`src/rtl/rob_tag_alloc.sv`:
```
// Reorder buffer: hands out tags at the tail, collects writebacks, retires in order from the head.
// Optional second writeback port enabled by defining ROB_DUAL_WB_EN.
module rob_tag_alloc #(
  parameter int unsigned DEPTH  = 16,
  parameter int unsigned DATA_W = 32
) (
  input  logic              clk,
  input  logic              rst,
  input  logic              flush,
  input  logic              alloc_req,
  input  logic [4:0]        alloc_dest,
  output logic              alloc_ready,
  output logic [4:0]        alloc_tag,
  input  logic              wb_valid,
  input  logic [4:0]        wb_tag,
  input  logic [DATA_W-1:0] wb_data,
`ifdef ROB_DUAL_WB_EN
  input  logic              wb2_valid,
  input  logic [4:0]        wb2_tag,
  input  logic [DATA_W-1:0] wb2_data,
`endif
  output logic              commit_valid,
  output logic [4:0]        commit_tag,
  output logic [4:0]        commit_dest,
  output logic [DATA_W-1:0] commit_data,
  output logic [5:0]        count
);

  localparam int unsigned IDX_W = (DEPTH > 1) ? $clog2(DEPTH) : 1;
  localparam int unsigned TAG_W = 5;
  localparam int unsigned CNT_W = 6;

  logic [IDX_W-1:0]  head;
  logic [IDX_W-1:0]  tail;
  logic [DEPTH-1:0]  valid;
  logic [DEPTH-1:0]  done;
  logic [TAG_W-1:0]  dest_mem [DEPTH];
  logic [DATA_W-1:0] data_mem [DEPTH];

  logic              full;
  logic              do_alloc;
  logic              do_retire;
  logic [IDX_W-1:0]  wb_idx;
  logic              wb_hit;
`ifdef ROB_DUAL_WB_EN
  logic [IDX_W-1:0]  wb2_idx;
  logic              wb2_hit;
`endif

  // Handshake and event decode, all from registered state
  always_comb begin
    full        = (count == CNT_W'(DEPTH));
    alloc_ready = !full;
    alloc_tag   = TAG_W'(tail);
    do_alloc    = alloc_req && !full;
    do_retire   = valid[head] && done[head];
    wb_idx      = wb_tag[IDX_W-1:0];
    // Out-of-range tags and invalid entries drop the writeback; the retiring head is not re-marked
    wb_hit      = wb_valid && ({1'b0, wb_tag} < CNT_W'(DEPTH)) && valid[wb_idx]
                  && !(do_retire && (wb_idx == head));
`ifdef ROB_DUAL_WB_EN
    wb2_idx     = wb2_tag[IDX_W-1:0];
    wb2_hit     = wb2_valid && ({1'b0, wb2_tag} < CNT_W'(DEPTH)) && valid[wb2_idx]
                  && !(do_retire && (wb2_idx == head));
`endif
  end

  // Control state: pointers, occupancy, per-entry flags and the commit port
  always_ff @(posedge clk or negedge rst) begin
    if (!rst) begin
      head         <= '0;
      tail         <= '0;
      count        <= '0;
      valid        <= '0;
      done         <= '0;
      commit_valid <= 1'b0;
      commit_tag   <= '0;
      commit_dest  <= '0;
      commit_data  <= '0;
    end else if (flush) begin
      head         <= '0;
      tail         <= '0;
      count        <= '0;
      valid        <= '0;
      done         <= '0;
      commit_valid <= 1'b0;
    end else begin
      commit_valid <= do_retire;
      if (do_retire) begin
        commit_tag   <= TAG_W'(head);
        commit_dest  <= dest_mem[head];
        commit_data  <= data_mem[head];
        valid[head]  <= 1'b0;
        done[head]   <= 1'b0;
        head         <= head + IDX_W'(1);
      end
`ifdef ROB_DUAL_WB_EN
      if (wb2_hit) done[wb2_idx] <= 1'b1;
`endif
      if (wb_hit) done[wb_idx] <= 1'b1;
      if (do_alloc) begin
        valid[tail] <= 1'b1;
        done[tail]  <= 1'b0;
        tail        <= tail + IDX_W'(1);
      end
      count <= count + CNT_W'(do_alloc) - CNT_W'(do_retire);
    end
  end

  // Payload storage; port 1 is written last so it wins a same-tag collision
  always_ff @(posedge clk) begin
    if (!flush) begin
      if (do_alloc) dest_mem[tail] <= alloc_dest;
`ifdef ROB_DUAL_WB_EN
      if (wb2_hit) data_mem[wb2_idx] <= wb2_data;
`endif
      if (wb_hit) data_mem[wb_idx] <= wb_data;
    end
  end

endmodule

```
`config.mk`:
```
export PLATFORM = asap7
export DESIGN_NAME = rob_tag_alloc
export DESIGN_NICKNAME = d
export VERILOG_FILES = /design/src/rtl/rob_tag_alloc.sv
export SDC_FILE = /design/constraint.sdc
export NUM_CORES = 1
export LEC_CHECK = 0
export ABC_AREA = 1
export ABC_CLOCK_PERIOD_IN_PS = 578
export CAP_MARGIN = 5
export CORE_AREA = 0.8 0.8 33.4 33.6
export CORNER = TC
export CTS_CLUSTER_DIAMETER = 40
export CTS_CLUSTER_SIZE = 8
export DETAILED_ROUTE_END_ITERATION = 6
export DIE_AREA = 0 0 34.2 34.4
export DONT_BUFFER_PORTS = 1
export GPL_ROUTABILITY_DRIVEN = 0
export PLACE_DENSITY = 0.75
export RECOVER_POWER = 50
export REMOVE_ABC_BUFFERS = 1
export SLEW_MARGIN = 10
export SYNTH_ARGS = -nofsm -noshare
export SYNTH_HDL_FRONTEND = slang
export SYNTH_SLANG_ARGS = --single-unit
```
`constraint.sdc`:
```
# times in ps, capacitances in fF
create_clock -name clk -period 578 [get_ports clk]
set_clock_uncertainty 5 [all_clocks]
set_input_delay 57.8 -clock clk [delete_from_list [all_inputs] [get_ports clk]]
set_output_delay 57.8 -clock clk [all_outputs]
set_load 5 [all_outputs]
```
Yosys cells after proc, flatten, opt, wreduce, memory -nomap -nowiden
Memories as Yosys holds them, arrays and structs flattened. A register that Yosys moved wholly into a read port is not among the register bits.
Index checks and enable logic that the tools add are counted.
Widths: inputs -> output; s select.

word-level totals
  output and inout port bits = 55
  input port bits = 47
  bits in registers = 51
  logic and storage cells = 80
  bits in writable memories = 592
  memories kept = 2

operators by class
  multiplexer cells = 34
  equality and inequality tests = 2
  bitwise operators = 8
  add/sub/neg operators = 4
  reductions and logical operators = 16
  order comparisons = 7

memories
  memory    words  bits a word  rd ports  clocked after Yosys merged registers in  wr ports  line  RTL
  data_mem  16     32           1         1                                        1         38    logic [DATA_W-1:0] data_mem [DEPTH];
  dest_mem  16     5            1         1                                        1         37    logic [TAG_W-1:0] dest_mem [DEPTH];

operators by type and width
  operator             count
  $mux 16              10
  $and 16x16->16       3
  $not 16->16          2
  $or 16x16->16        2
  $mux 4               4
  $lt 4x5->1 const B   3
  $mux 1               13
  $bmux 1 s4           3
  $demux 1 s4          3
  $ge 4x1->1 const B   3
  $logic_and 1x1->1    9
  $add 4x1->4 const B  2
  $add 6x1->6          1
  $eq 6x5->1 const B   1
  $mux 6               1
  $sub 6x1->6          1
  $lt 5x5->1 const B   1
  $eq 4x4->1           1
  $logic_not 1->1      4
  $reduce_bool 2->1    2
  $reduce_and 2->1     1
  $not 1->1            1

Longest topological paths before layout
Gate-level depths: netlist of run 1.

  depth after elaboration = 14
  mapped depth = 17
  mapped depth without buffers = 15

Worst setup path before layout of run 1
Ideal clock, no wire load.

  path kind = register to register
  start = register head[0]
  end = register count[4]
  required time = 554.2 ps
  clock period less this slack = 437.8 ps
  stages on the path, launching flop included = 16
  data arrival time = 414.0 ps
  path buffers = 2
  slack = 140.2 ps
  library setup time = 18.8 ps
  cells stage by stage = DFFASRHQNx1 > BUFx12f > INVx2 > BUFx3 > NOR2x1 > OAI21x1 > AOI21x1 > NOR2x1 > NAND2x1 > NAND2x1 > NOR2x1 > OAI21x1 > FAx1 > NAND2x1 > OA21x2 > OA21x2

on the way
  longest elaborated chain between the ends = 5
  elaborated cells on any way between the ends = 7
  those cells by class = add/sub: 1; mux: 5; reduce/logical: 1

RTL lines
  item                          line  RTL
  start, declared               33    logic [IDX_W-1:0] head;
  start signal, assigned        95    head <= head + IDX_W'(1);
  $bmux 1 s4                    56    do_retire = valid[head] && done[head];
  $mux 1 (not written as such)  56
  $logic_and 1x1->1 *           56
  $sub 6x1->6 *                 106   count <= count + CNT_W'(do_alloc) - CNT_W'(do_retire);
  $mux 6 *                      80    end else if (flush) begin
  end signal, assigned          106
  end, declared                 26    output logic [5:0] count

Mark *: on every way between the ends. The rest lies on a longest branch, timed or not. The select of a mux whose other input is x is not followed.
A chain may end at the register's enable or synchronous reset.

Worst setup path after layout of run 1
  start = register head[0]
  end = register commit_data[2], read port of data_mem

on the way
  longest elaborated chain between the ends = 4
  elaborated cells on any way between the ends = 6
  those cells by class = mux: 4; reduce/logical: 2

RTL lines
  item                          line  RTL
  $bmux 1 s4                    56
  $mux 1 (not written as such)  56
  $logic_and 1x1->1             56
  $reduce_and 2->1 (no line)    -
  end, declared                 25    output logic [DATA_W-1:0] commit_data,

Parallel ways exist; a longest one is shown, timed or not. The select of a mux whose other input is x is not followed.

==> impl_metrics.py, run 1 <==
metrics = {
    "status": {
        "outcome": "complete, but fails checks",
        "violations": "max-slew violations",
    },
    "drt": {
        "drc_errors": 0,
        "drt-vias-per-instance": 8.28,
        "ant_nets": 0,
        "drt_first_pass_iters": 6,
        "drt-initial-drc-count": 760,
        "drt-total-wl_mm": 12.8,
        "vias": 38000,
        "wl_per_cell_um": 2.80,
    },
    "yosys": {
        "synthTopCellsByArea": "DFFHQNx1, NAND3x1, OAI21x1",
        "syn_area_um2": 579,
        "synth_cells": 4323,
        "synth_seq_cells": 680,
        "avgSynthCellArea_um2": 0.134,
        "synth_top_area_cell": "DFFHQNx1",
        "ys_seq_area_share_pct": 35.6,
        "ys_types": 40,
        "ys_warn_count": 1,
        "synth_top_area_share_pct": 29.8,
    },
    "pwr": {
        "p_seq_share_pct": 41.3,
        "switchingPower_uw": 872,
        "leakagePower_nw": 535,
        "irDropWorstVdd_mv": 5.06,
        "p_clk_share_pct": 49.5,
        "pwr_density_cell_nw_per_um2": 5830,
        "swShare_pct": 24.7,
        "p_int_mw": 2.65,
        "combPwrFrac_pct": 9.2,
    },
    "die": {
        "die_h_um": 34.4,
        "die_x_um": 34.2,
        "initial_core_util_pct": 54.5,
        "num_rows": 121,
        "io_pins": 102,
        "dieArea_um2": 1180,
        "core_area_um2": 1060,
    },
    "worst_setup_path": {
        "criticalPathCategory": "reg2reg",
        "worstPathMaxFanout": 25,
        "r2r_cells": 11,
        "cp_data_arrival_time_ps": 629,
        "critPathCaptureType": "register",
        "timing.rr.end": "commit_data[2]$_DFFE_PN0P_",
        "rrSetupSlack_ps": 38,
        "cp.required_ps": 667,
        "rr_startpoint": "head[0]$_DFFE_PN0P_",
        "start_kind": "register",
    },
    "sta": {
        "finalHoldViolCount": 0,
        "setup_slack_ps": 38.2,
        "period_needed_ps": 540,
        "slew_viol_final": 144,
        "setup_violations": 0,
        "max_slew_margin_pct": -42.9,
        "fmax_mhz": 1850,
        "tightest_slew_ps": 457,
        "period_share_pct": 93.4,
        "rsz0062_at_grt": "false",
    },
    "worst_hold_path": {
        "min_from": "alloc_req",
        "hold_end": "tail[0]$_DFFE_PN0P_",
        "hold_class": "in2reg",
        "hold_depth": 4,
    },
    "clock_tree": {
        "numCtsBuffers": 94,
        "clkLatencyLatePin_ps": 107,
        "clock-sinks": 680,
        "cts_buffer_depth": 3,
        "path_clk_slew_ps": 12,
        "cts_hold_buf": 52,
        "cts_setup_buffers": 0,
        "h-tree-depth": 3,
        "tritoncts": "done",
        "root_buffer": "BUFx8",
    },
    "placed_design": {
        "pre_cts_ws_ps": 73.5,
        "dp_hpwl_mm": 7.81,
        "postPlaceCellArea_um2": 569,
        "io_buffers": 0,
    },
    "final_layout": {
        "nFillCells": 5141,
        "syn_to_final_growth_pct": 4.32,
        "drive_gt1_share_pct": 11.5,
        "final_area_um2": 604,
        "diodes": 0,
        "final_nets": 4304,
    },
    "grt": {
        "grt.total_usage_pct": 12.9,
        "grt_max_degree": 113,
        "grt_pass1_wl_mm": 19.4,
        "grt_overflow": 0,
        "grt_pass1_vias": 33600,
    },
    "flow_run": {
        "maxCapViolations": 0,
    },
}
[critical path, cell delays in order, from the launching register on]
cell         delay, ps
DFFASRHQNx1         64
BUFx6f              37
INVx2               19
BUFx2               63
NOR2x1              39
INVx1               64
BUFx2               73
OAI22x1             27
AO221x1             40
AOI22x1             21
AND3x1              37
AOI21x1             10
[power by group through the flow]
stage                     Sequential [mW]  Clock, mW  Combinational (mW)
after floorplan                      1.48          0               0.224
after CTS                            1.45       1.75               0.324
after global routing                 1.46       1.80               0.338
final                                1.45       1.74               0.323
after global placement               1.48          0               0.277
after detailed placement             1.48          0               0.278
[placed cells by master (no fill, tap or decap), types with 54 or more instances in the layout]
cell type	n
AND3x1	95
AO21x1	112
AO221x1	74
AO22x1	188
AOI21x1	72
BUFx16f	86
BUFx2	102
BUFx3	54
DFFASRHQNx1	88
DFFHQNx1	592
INVx1	664
NAND2x1	458
NAND2x2	107
NAND3x1	484
NOR2x1	140
OAI21x1	618
TIEHIx1	88
[flip-flops by register name, indices dropped and copies added (netlist names)]
register,flops
dest_mem,80
done,16
commit_tag,4
data_mem,512
valid,16
commit_valid,1
count,6
head,4
tail,4
commit_dest,5
commit_data,32
[worst max path at each step]
stage / from / endpoint / slack, ps / cells past startpoint
floorplan: flush / done[15]$_DFF_PN0_ / -2561 / 4
global placement: head[2]$_DFFE_PN0P_ / data_mem[4][12]$_DFFE_PP_ / 77 / 12
detailed placement: head[3]$_DFFE_PN0P_ / data_mem[4][12]$_DFFE_PP_ / 73 / 12
CTS: head[2]$_DFFE_PN0P_ / data_mem[4][7]$_DFFE_PP_ / 73 / 12
global route: head[3]$_DFFE_PN0P_ / data_mem[15][18]$_DFFE_PP_ / 25 / 13
finish: head[0]$_DFFE_PN0P_ / commit_data[2]$_DFFE_PN0P_ / 38 / 11
[area by class of cell]
type / instances / area, um^2 / area share (%)
clock buffers: 127 / 31.5 / 5.21
flip-flops and latches: 680 / 206 / 34.1
well taps: 303 / 8.84 / 1.46
clock inverters: 5 / 0.729 / 0.121
repair buffers: 171 / 17.7 / 2.93
inverters: 671 / 29.5 / 4.88
multi-input cells: 2548 / 306 / 50.7
tie cells: 90 / 3.94 / 0.651
[per-stage QoR]
step           hold slack [ps]  TNS (ps)  instances  util (%)  power, mW
3_3_place_gp              36.8         0       4411      53.5       1.76
6_report                  10.6         0       4595      56.8       3.52
3_5_place_dp              37.1         0       4411      53.5       1.76
2_1_floorplan             31.6  -1226280       3989         -       1.71
4_1_cts                   1.71         0       4595      56.9       3.53
5_1_grt                   4.00         0       4595      56.8       3.60
[kinds of logic after synthesis]
kind of cell,Yosys count,share of synthesized area [%]
adders and majority gates,1,0.0352
and+or+nand+nor,1367,28.3
other,2,0.0151
xor gates and xnor gates,8,0.221
buffers and inverters,1093,11.5
DFF,680,35.6
AOI/OAI and AO/OA,1172,24.3
[cell usage after synthesis]
master / count
DFFASRHQNx1: 88
AND2x4: 2
AND4x1: 17
OAI22x1: 42
AOI21x1: 72
BUFx5: 2
XNOR2x2: 5
NAND3x2: 10
OAI21x1: 618
INVx2: 4
XOR2x2: 3
AO22x1: 188
AND3x1: 95
AO32x1: 12
AOI211x1: 5
AO221x1: 74
OR4x1: 1
AOI22x1: 37
TIEHIx1: 1
BUFx3: 58
BUFx12f: 6
INVx1: 665
FAx1: 1
NOR2x2: 11
BUFx2: 268
INVx3: 2
BUFx6f: 40
OA21x2: 12
NOR2x1: 140
NOR3x1: 1
BUFx4f: 20
AND2x2: 35
DFFHQNx1: 592
NAND2x1: 458
NAND2x2: 107
OR3x1: 7
TIELOx1: 1
AO21x1: 112
BUFx4: 28
NAND3x1: 483
[routing by layer]
layer	share of wire (%)	routed length (um)	global-route usage [%]	vias up
M2	37	4720	31.6	21400
M6	0	0	0	0
M7	0	0	0	-
M1	-	-	-	13900
M3	49	6360	26.5	2451
M4	12	1540	2.79	228
M5	1.8	233	2.00	0
Power figures use the tool's default switching activity.
==> run 2, diff against run 1 <==
--- a/config.mk
+++ b/config.mk
@@ -5,18 +5,17 @@
 export SDC_FILE = /design/constraint.sdc
 export NUM_CORES = 1
 export LEC_CHECK = 0
-export ABC_AREA = 1
 export ABC_CLOCK_PERIOD_IN_PS = 578
 export CAP_MARGIN = 5
-export CORE_AREA = 0.8 0.8 33.4 33.6
+export CORE_AREA = 0.8 0.8 28.3 28.5
 export CORNER = TC
 export CTS_CLUSTER_DIAMETER = 40
 export CTS_CLUSTER_SIZE = 8
 export DETAILED_ROUTE_END_ITERATION = 6
-export DIE_AREA = 0 0 34.2 34.4
+export DIE_AREA = 0 0 29.1 29.3
 export DONT_BUFFER_PORTS = 1
 export GPL_ROUTABILITY_DRIVEN = 0
-export PLACE_DENSITY = 0.75
+export PLACE_DENSITY = 0.84
 export RECOVER_POWER = 50
 export REMOVE_ABC_BUFFERS = 1
 export SLEW_MARGIN = 10
==> impl_metrics.py, run 2 <==
metrics = {
    "drt": {
        "m3_length_mm": 4.83,
        "drt-total-wl_mm": 9.87,
        "vias": 33100,
        "drt_first_pass_iters": 4,
        "drt-initial-drc-count": 765,
        "drc_errors": 0,
        "wl_per_cell_um": 2.40,
        "highest_layer": "M6",
        "ant_nets": 0,
        "wl_m2_mm": 3.45,
        "drt-vias-per-instance": 8.06,
        "dr_wl_m4_mm": 1.35,
    },
    "yosys": {
        "synth_flop_cell": "DFFHQNx1",
        "avgSynthCellArea_um2": 0.128,
        "synthTopCellsByArea": "DFFHQNx1, NAND2x1, OA21x2",
        "synth_seq_cells": 680,
        "synthArstFlopShare_pct": 12.9,
        "yosys-top-cells-count": "NAND2x1, DFFHQNx1, OA21x2",
        "synth_top_area_cell": "DFFHQNx1",
        "ys_types": 40,
        "ys_warn_count": 1,
        "ys_seq_area_share_pct": 42.9,
        "synth_top_area_share_pct": 36.0,
        "synth.most_common_cell": "NAND2x1",
        "synth_cells": 3760,
        "syn_area_um2": 480,
    },
    "final_layout": {
        "final_common_cell": "NAND2x1",
        "final_nets": 3858,
        "utilization_pct": 68.0,
        "largest_reg_flops": 512,
        "final_cell_mix": "NAND2x1, DFFHQNx1, OA21x2, INVx1, OA211x2",
        "drive_gt1_share_pct": 31.7,
        "syn_to_final_growth_pct": 7.29,
        "regArea_um2": 206,
        "nFillCells": 3708,
        "multi_input_area_um2": 230,
        "final_area_um2": 515,
        "post_layout_nonfiller_instances": 4106,
        "diodes": 0,
        "biggestRegsByFlops": "data_mem (512), dest_mem (80), commit_data (32)",
        "largest_register": "data_mem",
    },
    "sta": {
        "fin_hold_ws_ps": 10.4,
        "setup_tns_ps": -241,
        "slew_viol_final": 85,
        "setup_slack_ps": -40.9,
        "tightest_slew_ps": 457,
        "max_slew_margin_pct": -42.8,
        "setup_violations": 8,
        "period_needed_ps": 619,
        "finalHoldViolCount": 0,
        "rsz0062_at_grt": "false",
        "fmax_mhz": 1620,
        "period_share_pct": 107,
    },
    "pwr": {
        "p_seq_share_pct": 43.1,
        "p_clk_share_pct": 45.4,
        "power_mw": 3.92,
        "combPwrFrac_pct": 11.5,
        "pwr_density_cell_nw_per_um2": 7610,
        "switchingPower_uw": 926,
        "p_int_mw": 2.99,
        "swShare_pct": 23.6,
        "leakagePower_nw": 504,
        "irDropWorstVdd_mv": 5.40,
    },
    "worst_setup_path": {
        "cp.required_ps": 654,
        "start_kind": "register",
        "startpoint": "head[1]$_DFFE_PN0P_",
        "cp_data_arrival_time_ps": 695,
        "worst_path_largest_cell_delay_ps": 69,
        "rr_startpoint": "head[1]$_DFFE_PN0P_",
        "cp_slowest_cell": "BUFx6f",
        "worstPathMaxFanout": 118,
        "criticalPathCategory": "reg2reg",
        "critPathCaptureType": "register",
        "cp_cell_sequence": "BUFx6f -> BUFx10 -> BUFx24 -> BUFx6f -> NAND2x1 -> OA211x2 -> OR3x1 -> AND3x1 -> OR3x1 -> OA21x2",
        "r2r_cells": 10,
    },
    "worst_hold_path": {
        "hold_depth": 3,
        "hold_class": "in2reg",
        "min_from": "wb_tag[0]",
    },
    "die": {
        "num_rows": 102,
        "core_area_um2": 757,
        "io_pins": 102,
        "initial_core_util_pct": 63.4,
        "die_h_um": 29.3,
        "die_x_um": 29.1,
        "dieArea_um2": 853,
    },
    "clock_tree": {
        "root_buffer": "BUFx8",
        "cts_hold_buf": 129,
        "numCtsBuffers": 94,
        "cts_setup_buffers": 0,
        "clock-sinks": 680,
        "tritoncts": "done",
        "path_clk_slew_ps": 11,
        "clkLatencyLatePin_ps": 109,
        "cts_buffer_depth": 3,
        "h-tree-depth": 3,
    },
    "grt": {
        "grt_pass1_vias": 28900,
        "grt_max_degree": 203,
        "grt.total_usage_pct": 13.7,
        "grt_pass1_wl_mm": 15.3,
        "grt_overflow": 0,
    },
    "flow_run": {
        "maxCapViolations": 0,
    },
    "placed_design": {
        "io_buffers": 0,
        "dp_cells": 3839,
        "postPlaceCellArea_um2": 472,
        "dp_hpwl_mm": 5.47,
        "pre_cts_ws_ps": 63.8,
    },
    "status": {
        "violations": "max-slew violations, negative setup slack",
        "outcome": "complete, but fails checks",
    },
}
-- run 2: power by group through the flow --
stage          logic [mW]  clock network [mW]  registers, mW
2_1_floorplan       0.386                   0           1.71
3_3_place_gp        0.398                   0           1.72
3_5_place_dp        0.405                   0           1.72
4_1_cts             0.449                1.78           1.69
5_1_grt             0.473                1.84           1.70
6_report            0.450                1.78           1.69
-- run 2: path summary, 6_finish.rpt --
check	slack [ps]	to
hold reg to reg	46	data_mem[14][9]$_DFFE_PP_
hold / removal	10	done[12]$_DFF_PN0_
max in group asynchronous	353	commit_data[26]$_DFFE_PN0P_
setup reg to reg	-41	commit_data[26]$_DFFE_PN0P_
min in group asynchronous	20	head[3]$_DFFE_PN0P_
setup / recovery	-41	commit_data[26]$_DFFE_PN0P_
-- run 2: critical path, delay by kind of cell, from the launching register on --
family | cells | cell delay (ps)
DFF | 1 | 59
and+or+nand+nor | 4 | 105
AOI/OAI and AO/OA | 2 | 54
buffers and inverters | 4 | 221
-- run 2: cell type report --
type	instances	share of cell area (%)
tie	90	0.764
clock inverter	3	0.289
sequential	680	40.0
inverter	388	3.31
tap	256	1.45
multi-input combinational	2362	44.7
clock buffer	133	6.30
timing repair buffer	194	3.14
-- run 2: kinds of logic (layout without fill, tap and decap cells) --
kind of cell	after synthesis	in the layout	share of synthesized area, %
flip-flops	680	680	42.9
buffers and inverters	716	718	9.06
other	2	90	0.0182
XOR/XNOR	14	14	0.468
adder cells (fa/ha/maj)	1	1	0.0425
AND/OR/NAND/NOR	1328	1328	24.4
AO/OA/AOI/OAI	1019	1019	23.1
-- run 2: layer usage --
metal / GRT usage [%] / vias to the layer above
M7: 0 / -
M6: 0 / 0
M5: 2.32 / 4
M4: 3.67 / 266
M3: 28.0 / 2376
M2: 32.8 / 18100
M1: - / 12400
==> run 3, diff against run 2 <==
--- a/config.mk
+++ b/config.mk
@@ -7,16 +7,15 @@
 export LEC_CHECK = 0
 export ABC_CLOCK_PERIOD_IN_PS = 578
 export CAP_MARGIN = 5
-export CORE_AREA = 0.8 0.8 28.3 28.5
+export CORE_AREA = 0.8 0.8 38 38.2
 export CORNER = TC
 export CTS_CLUSTER_DIAMETER = 40
 export CTS_CLUSTER_SIZE = 8
 export DETAILED_ROUTE_END_ITERATION = 6
-export DIE_AREA = 0 0 29.1 29.3
+export DIE_AREA = 0 0 38.8 39
 export DONT_BUFFER_PORTS = 1
 export GPL_ROUTABILITY_DRIVEN = 0
-export PLACE_DENSITY = 0.84
-export RECOVER_POWER = 50
+export PLACE_DENSITY = 0.53
 export REMOVE_ABC_BUFFERS = 1
 export SLEW_MARGIN = 10
 export SYNTH_ARGS = -nofsm -noshare
==> impl_metrics.py, run 3 (same netlist as run 2, synthesis figures left out) <==
metrics = {
    "status": {
        "outcome": "finished, final reports clean",
    },
    "worst_setup_path": {
        "crit_top_cell": "NAND2x1",
        "rr_startpoint": "head[1]$_DFFE_PN0P_",
        "critPathTopFamily": "buffers and inverters",
        "worst_path_largest_cell_delay_ps": 67,
        "critPathCaptureType": "register",
        "rrSetupSlack_ps": 46,
        "worstPathMaxFanout": 64,
        "cp_num_buf_inv": 4,
        "r2r_cells": 11,
        "cp_data_arrival_time_ps": 619,
        "criticalPathCategory": "reg2reg",
        "cp_cell_sequence": "BUFx10 -> BUFx3 -> XOR2x2 -> NAND2x1 -> NOR3x1 -> AO31x2 -> OR4x1 -> BUFx6f -> NAND2x1 -> OA21x2 -> BUFx2",
        "start_kind": "register",
        "timing.rr.end": "data_mem[3][2]$_DFFE_PP_",
        "cp_slowest_cell": "DFFASRHQNx1",
        "cp.required_ps": 665,
    },
    "drt": {
        "wl_m2_mm": 5.05,
        "drt_first_pass_iters": 4,
        "ant_nets": 0,
        "drt-initial-drc-count": 649,
        "vias": 32700,
        "m3_length_mm": 5.30,
        "drt-total-wl_mm": 11.4,
        "wl_per_cell_um": 2.71,
        "dr_wl_m4_um": 815,
        "drc_errors": 0,
        "drt-vias-per-instance": 7.75,
    },
    "final_layout": {
        "final_common_cell": "NAND2x1",
        "syn_to_final_growth_pct": 8.49,
        "largest_reg_flops": 512,
        "regArea_um2": 206,
        "post_layout_nonfiller_instances": 4225,
        "drive_gt1_share_pct": 32.3,
        "final_cell_mix": "NAND2x1, DFFHQNx1, OA21x2, INVx1, OA211x2",
        "largest_register": "data_mem",
        "final_nets": 3889,
        "diodes": 0,
        "biggestRegsByFlops": "data_mem (512), dest_mem (80), commit_data (32)",
        "nFillCells": 6783,
        "multi_input_area_um2": 230,
    },
    "sta": {
        "max_slew_margin_pct": 13.3,
        "slew_viol_final": 0,
        "rsz0062_at_grt": "false",
        "tightest_slew_ps": 277,
        "period_needed_ps": 532,
        "period_share_pct": 92.1,
        "setup_slack_ps": 45.9,
        "finalHoldViolCount": 0,
        "fmax_mhz": 1880,
        "setup_violations": 0,
    },
    "clock_tree": {
        "h-tree-depth": 3,
        "tritoncts": "done",
        "cts_buffer_depth": 3,
        "clock-sinks": 680,
        "clkLatencyLatePin_ps": 112,
        "cts_hold_buf": 171,
        "root_buffer": "BUFx8",
        "numCtsBuffers": 94,
        "path_clk_slew_ps": 11,
        "cts_setup_buffers": 0,
    },
    "die": {
        "core_area_um2": 1380,
        "io_pins": 102,
        "num_rows": 138,
        "die_x_um": 38.8,
        "die_h_um": 39,
        "initial_core_util_pct": 34.7,
        "dieArea_um2": 1510,
    },
    "grt": {
        "grt_pass1_vias": 28000,
        "grt_overflow": 0,
        "grt_max_degree": 150,
        "grt.total_usage_pct": 8.88,
        "grt_pass1_wl_mm": 16.8,
    },
    "pwr": {
        "irDropWorstVdd_mv": 3.10,
        "pwr_density_cell_nw_per_um2": 7530,
        "leakagePower_nw": 509,
    },
    "placed_design": {
        "io_buffers": 0,
        "dp_cells": 3918,
        "pre_cts_ws_ps": 75.3,
        "dp_hpwl_mm": 6.11,
    },
    "worst_hold_path": {
        "hold_class": "in2reg",
        "hold_end": "data_mem[11][8]$_DFFE_PP_",
        "min_from": "wb_data[8]",
        "hold_depth": 3,
    },
    "flow_run": {
        "maxCapViolations": 0,
    },
}
[run 3: cell count changes in the layout (fill, tap and decap cells not counted), moves of 2 or more]
cell,before,now
BUFx16f,88,85
BUFx6f,13,22
BUFx10,2,4
BUFx8,9,11
INVx8,0,2
BUFx3,28,26
BUFx2,185,204
[run 3: layout make-up]
class | count | area share (%)
inverters | 388 | 3.28
tie cells | 90 | 0.756
clock inverters | 6 | 0.459
flip-flops and latches | 680 | 39.6
well taps | 346 | 1.94
repair buffers | 225 | 3.74
multi-input cells | 2362 | 44.3
clock buffers | 128 | 6.01
[run 3: worst max-delay path by stage]
stage,from,to,depth (start not counted)
after floorplan,head[1]$_DFFE_PN0P_,data_mem[0][0]$_DFFE_PP_,6
after global placement,head[1]$_DFFE_PN0P_,data_mem[1][29]$_DFFE_PP_,10
after detailed placement,head[1]$_DFFE_PN0P_,data_mem[4][7]$_DFFE_PP_,10
after CTS,head[2]$_DFFE_PN0P_,data_mem[3][2]$_DFFE_PP_,11
after global routing,head[1]$_DFFE_PN0P_,data_mem[3][2]$_DFFE_PP_,11
final,head[1]$_DFFE_PN0P_,data_mem[3][2]$_DFFE_PP_,11
[run 3: metrics by stage]
stage                     hold slack (ps)  setup TNS [ps]  cell area [um^2]  power (mW)  util [%]
after floorplan                      31.6        -1275660               457        2.09         -
after global placement               34.5               0               474        2.12      34.2
after detailed placement             35.1               0               474        2.12      34.2
after CTS                          0.0805               0               520        3.94      37.6
after global routing                 1.01               0               521        4.03      37.6
final                                10.7               0               521        3.92      37.6
[run 3: worst reg2reg max path, stage by stage (launching register included)]
cell and delay [ps]:
DFFASRHQNx1 67, BUFx10 39, BUFx3 86, XOR2x2 50, NAND2x1 19, NOR3x1 16, AO31x2 43, OR4x1 55
BUFx6f 43, NAND2x1 55, OA21x2 26, BUFx2 18
[run 3: power breakdown]
group,total (mW),switching (mW),internal (mW)
Sequential,1.69,0.106,1.58
Clock,1.78,0.650,1.13
Combinational,0.457,0.195,0.262
Total,3.92,0.951,2.97
[run 3: per-layer routing]
layer  vias up  share of wire (%)  GRT usage [%]
M5           2                2.2           1.51
M6           0               0.10              0
M4         219                7.1           2.19
M7           -                  0              0
M1       12400                  -              -
M2       18700                 44           22.4
M3        1342                 46           17.2
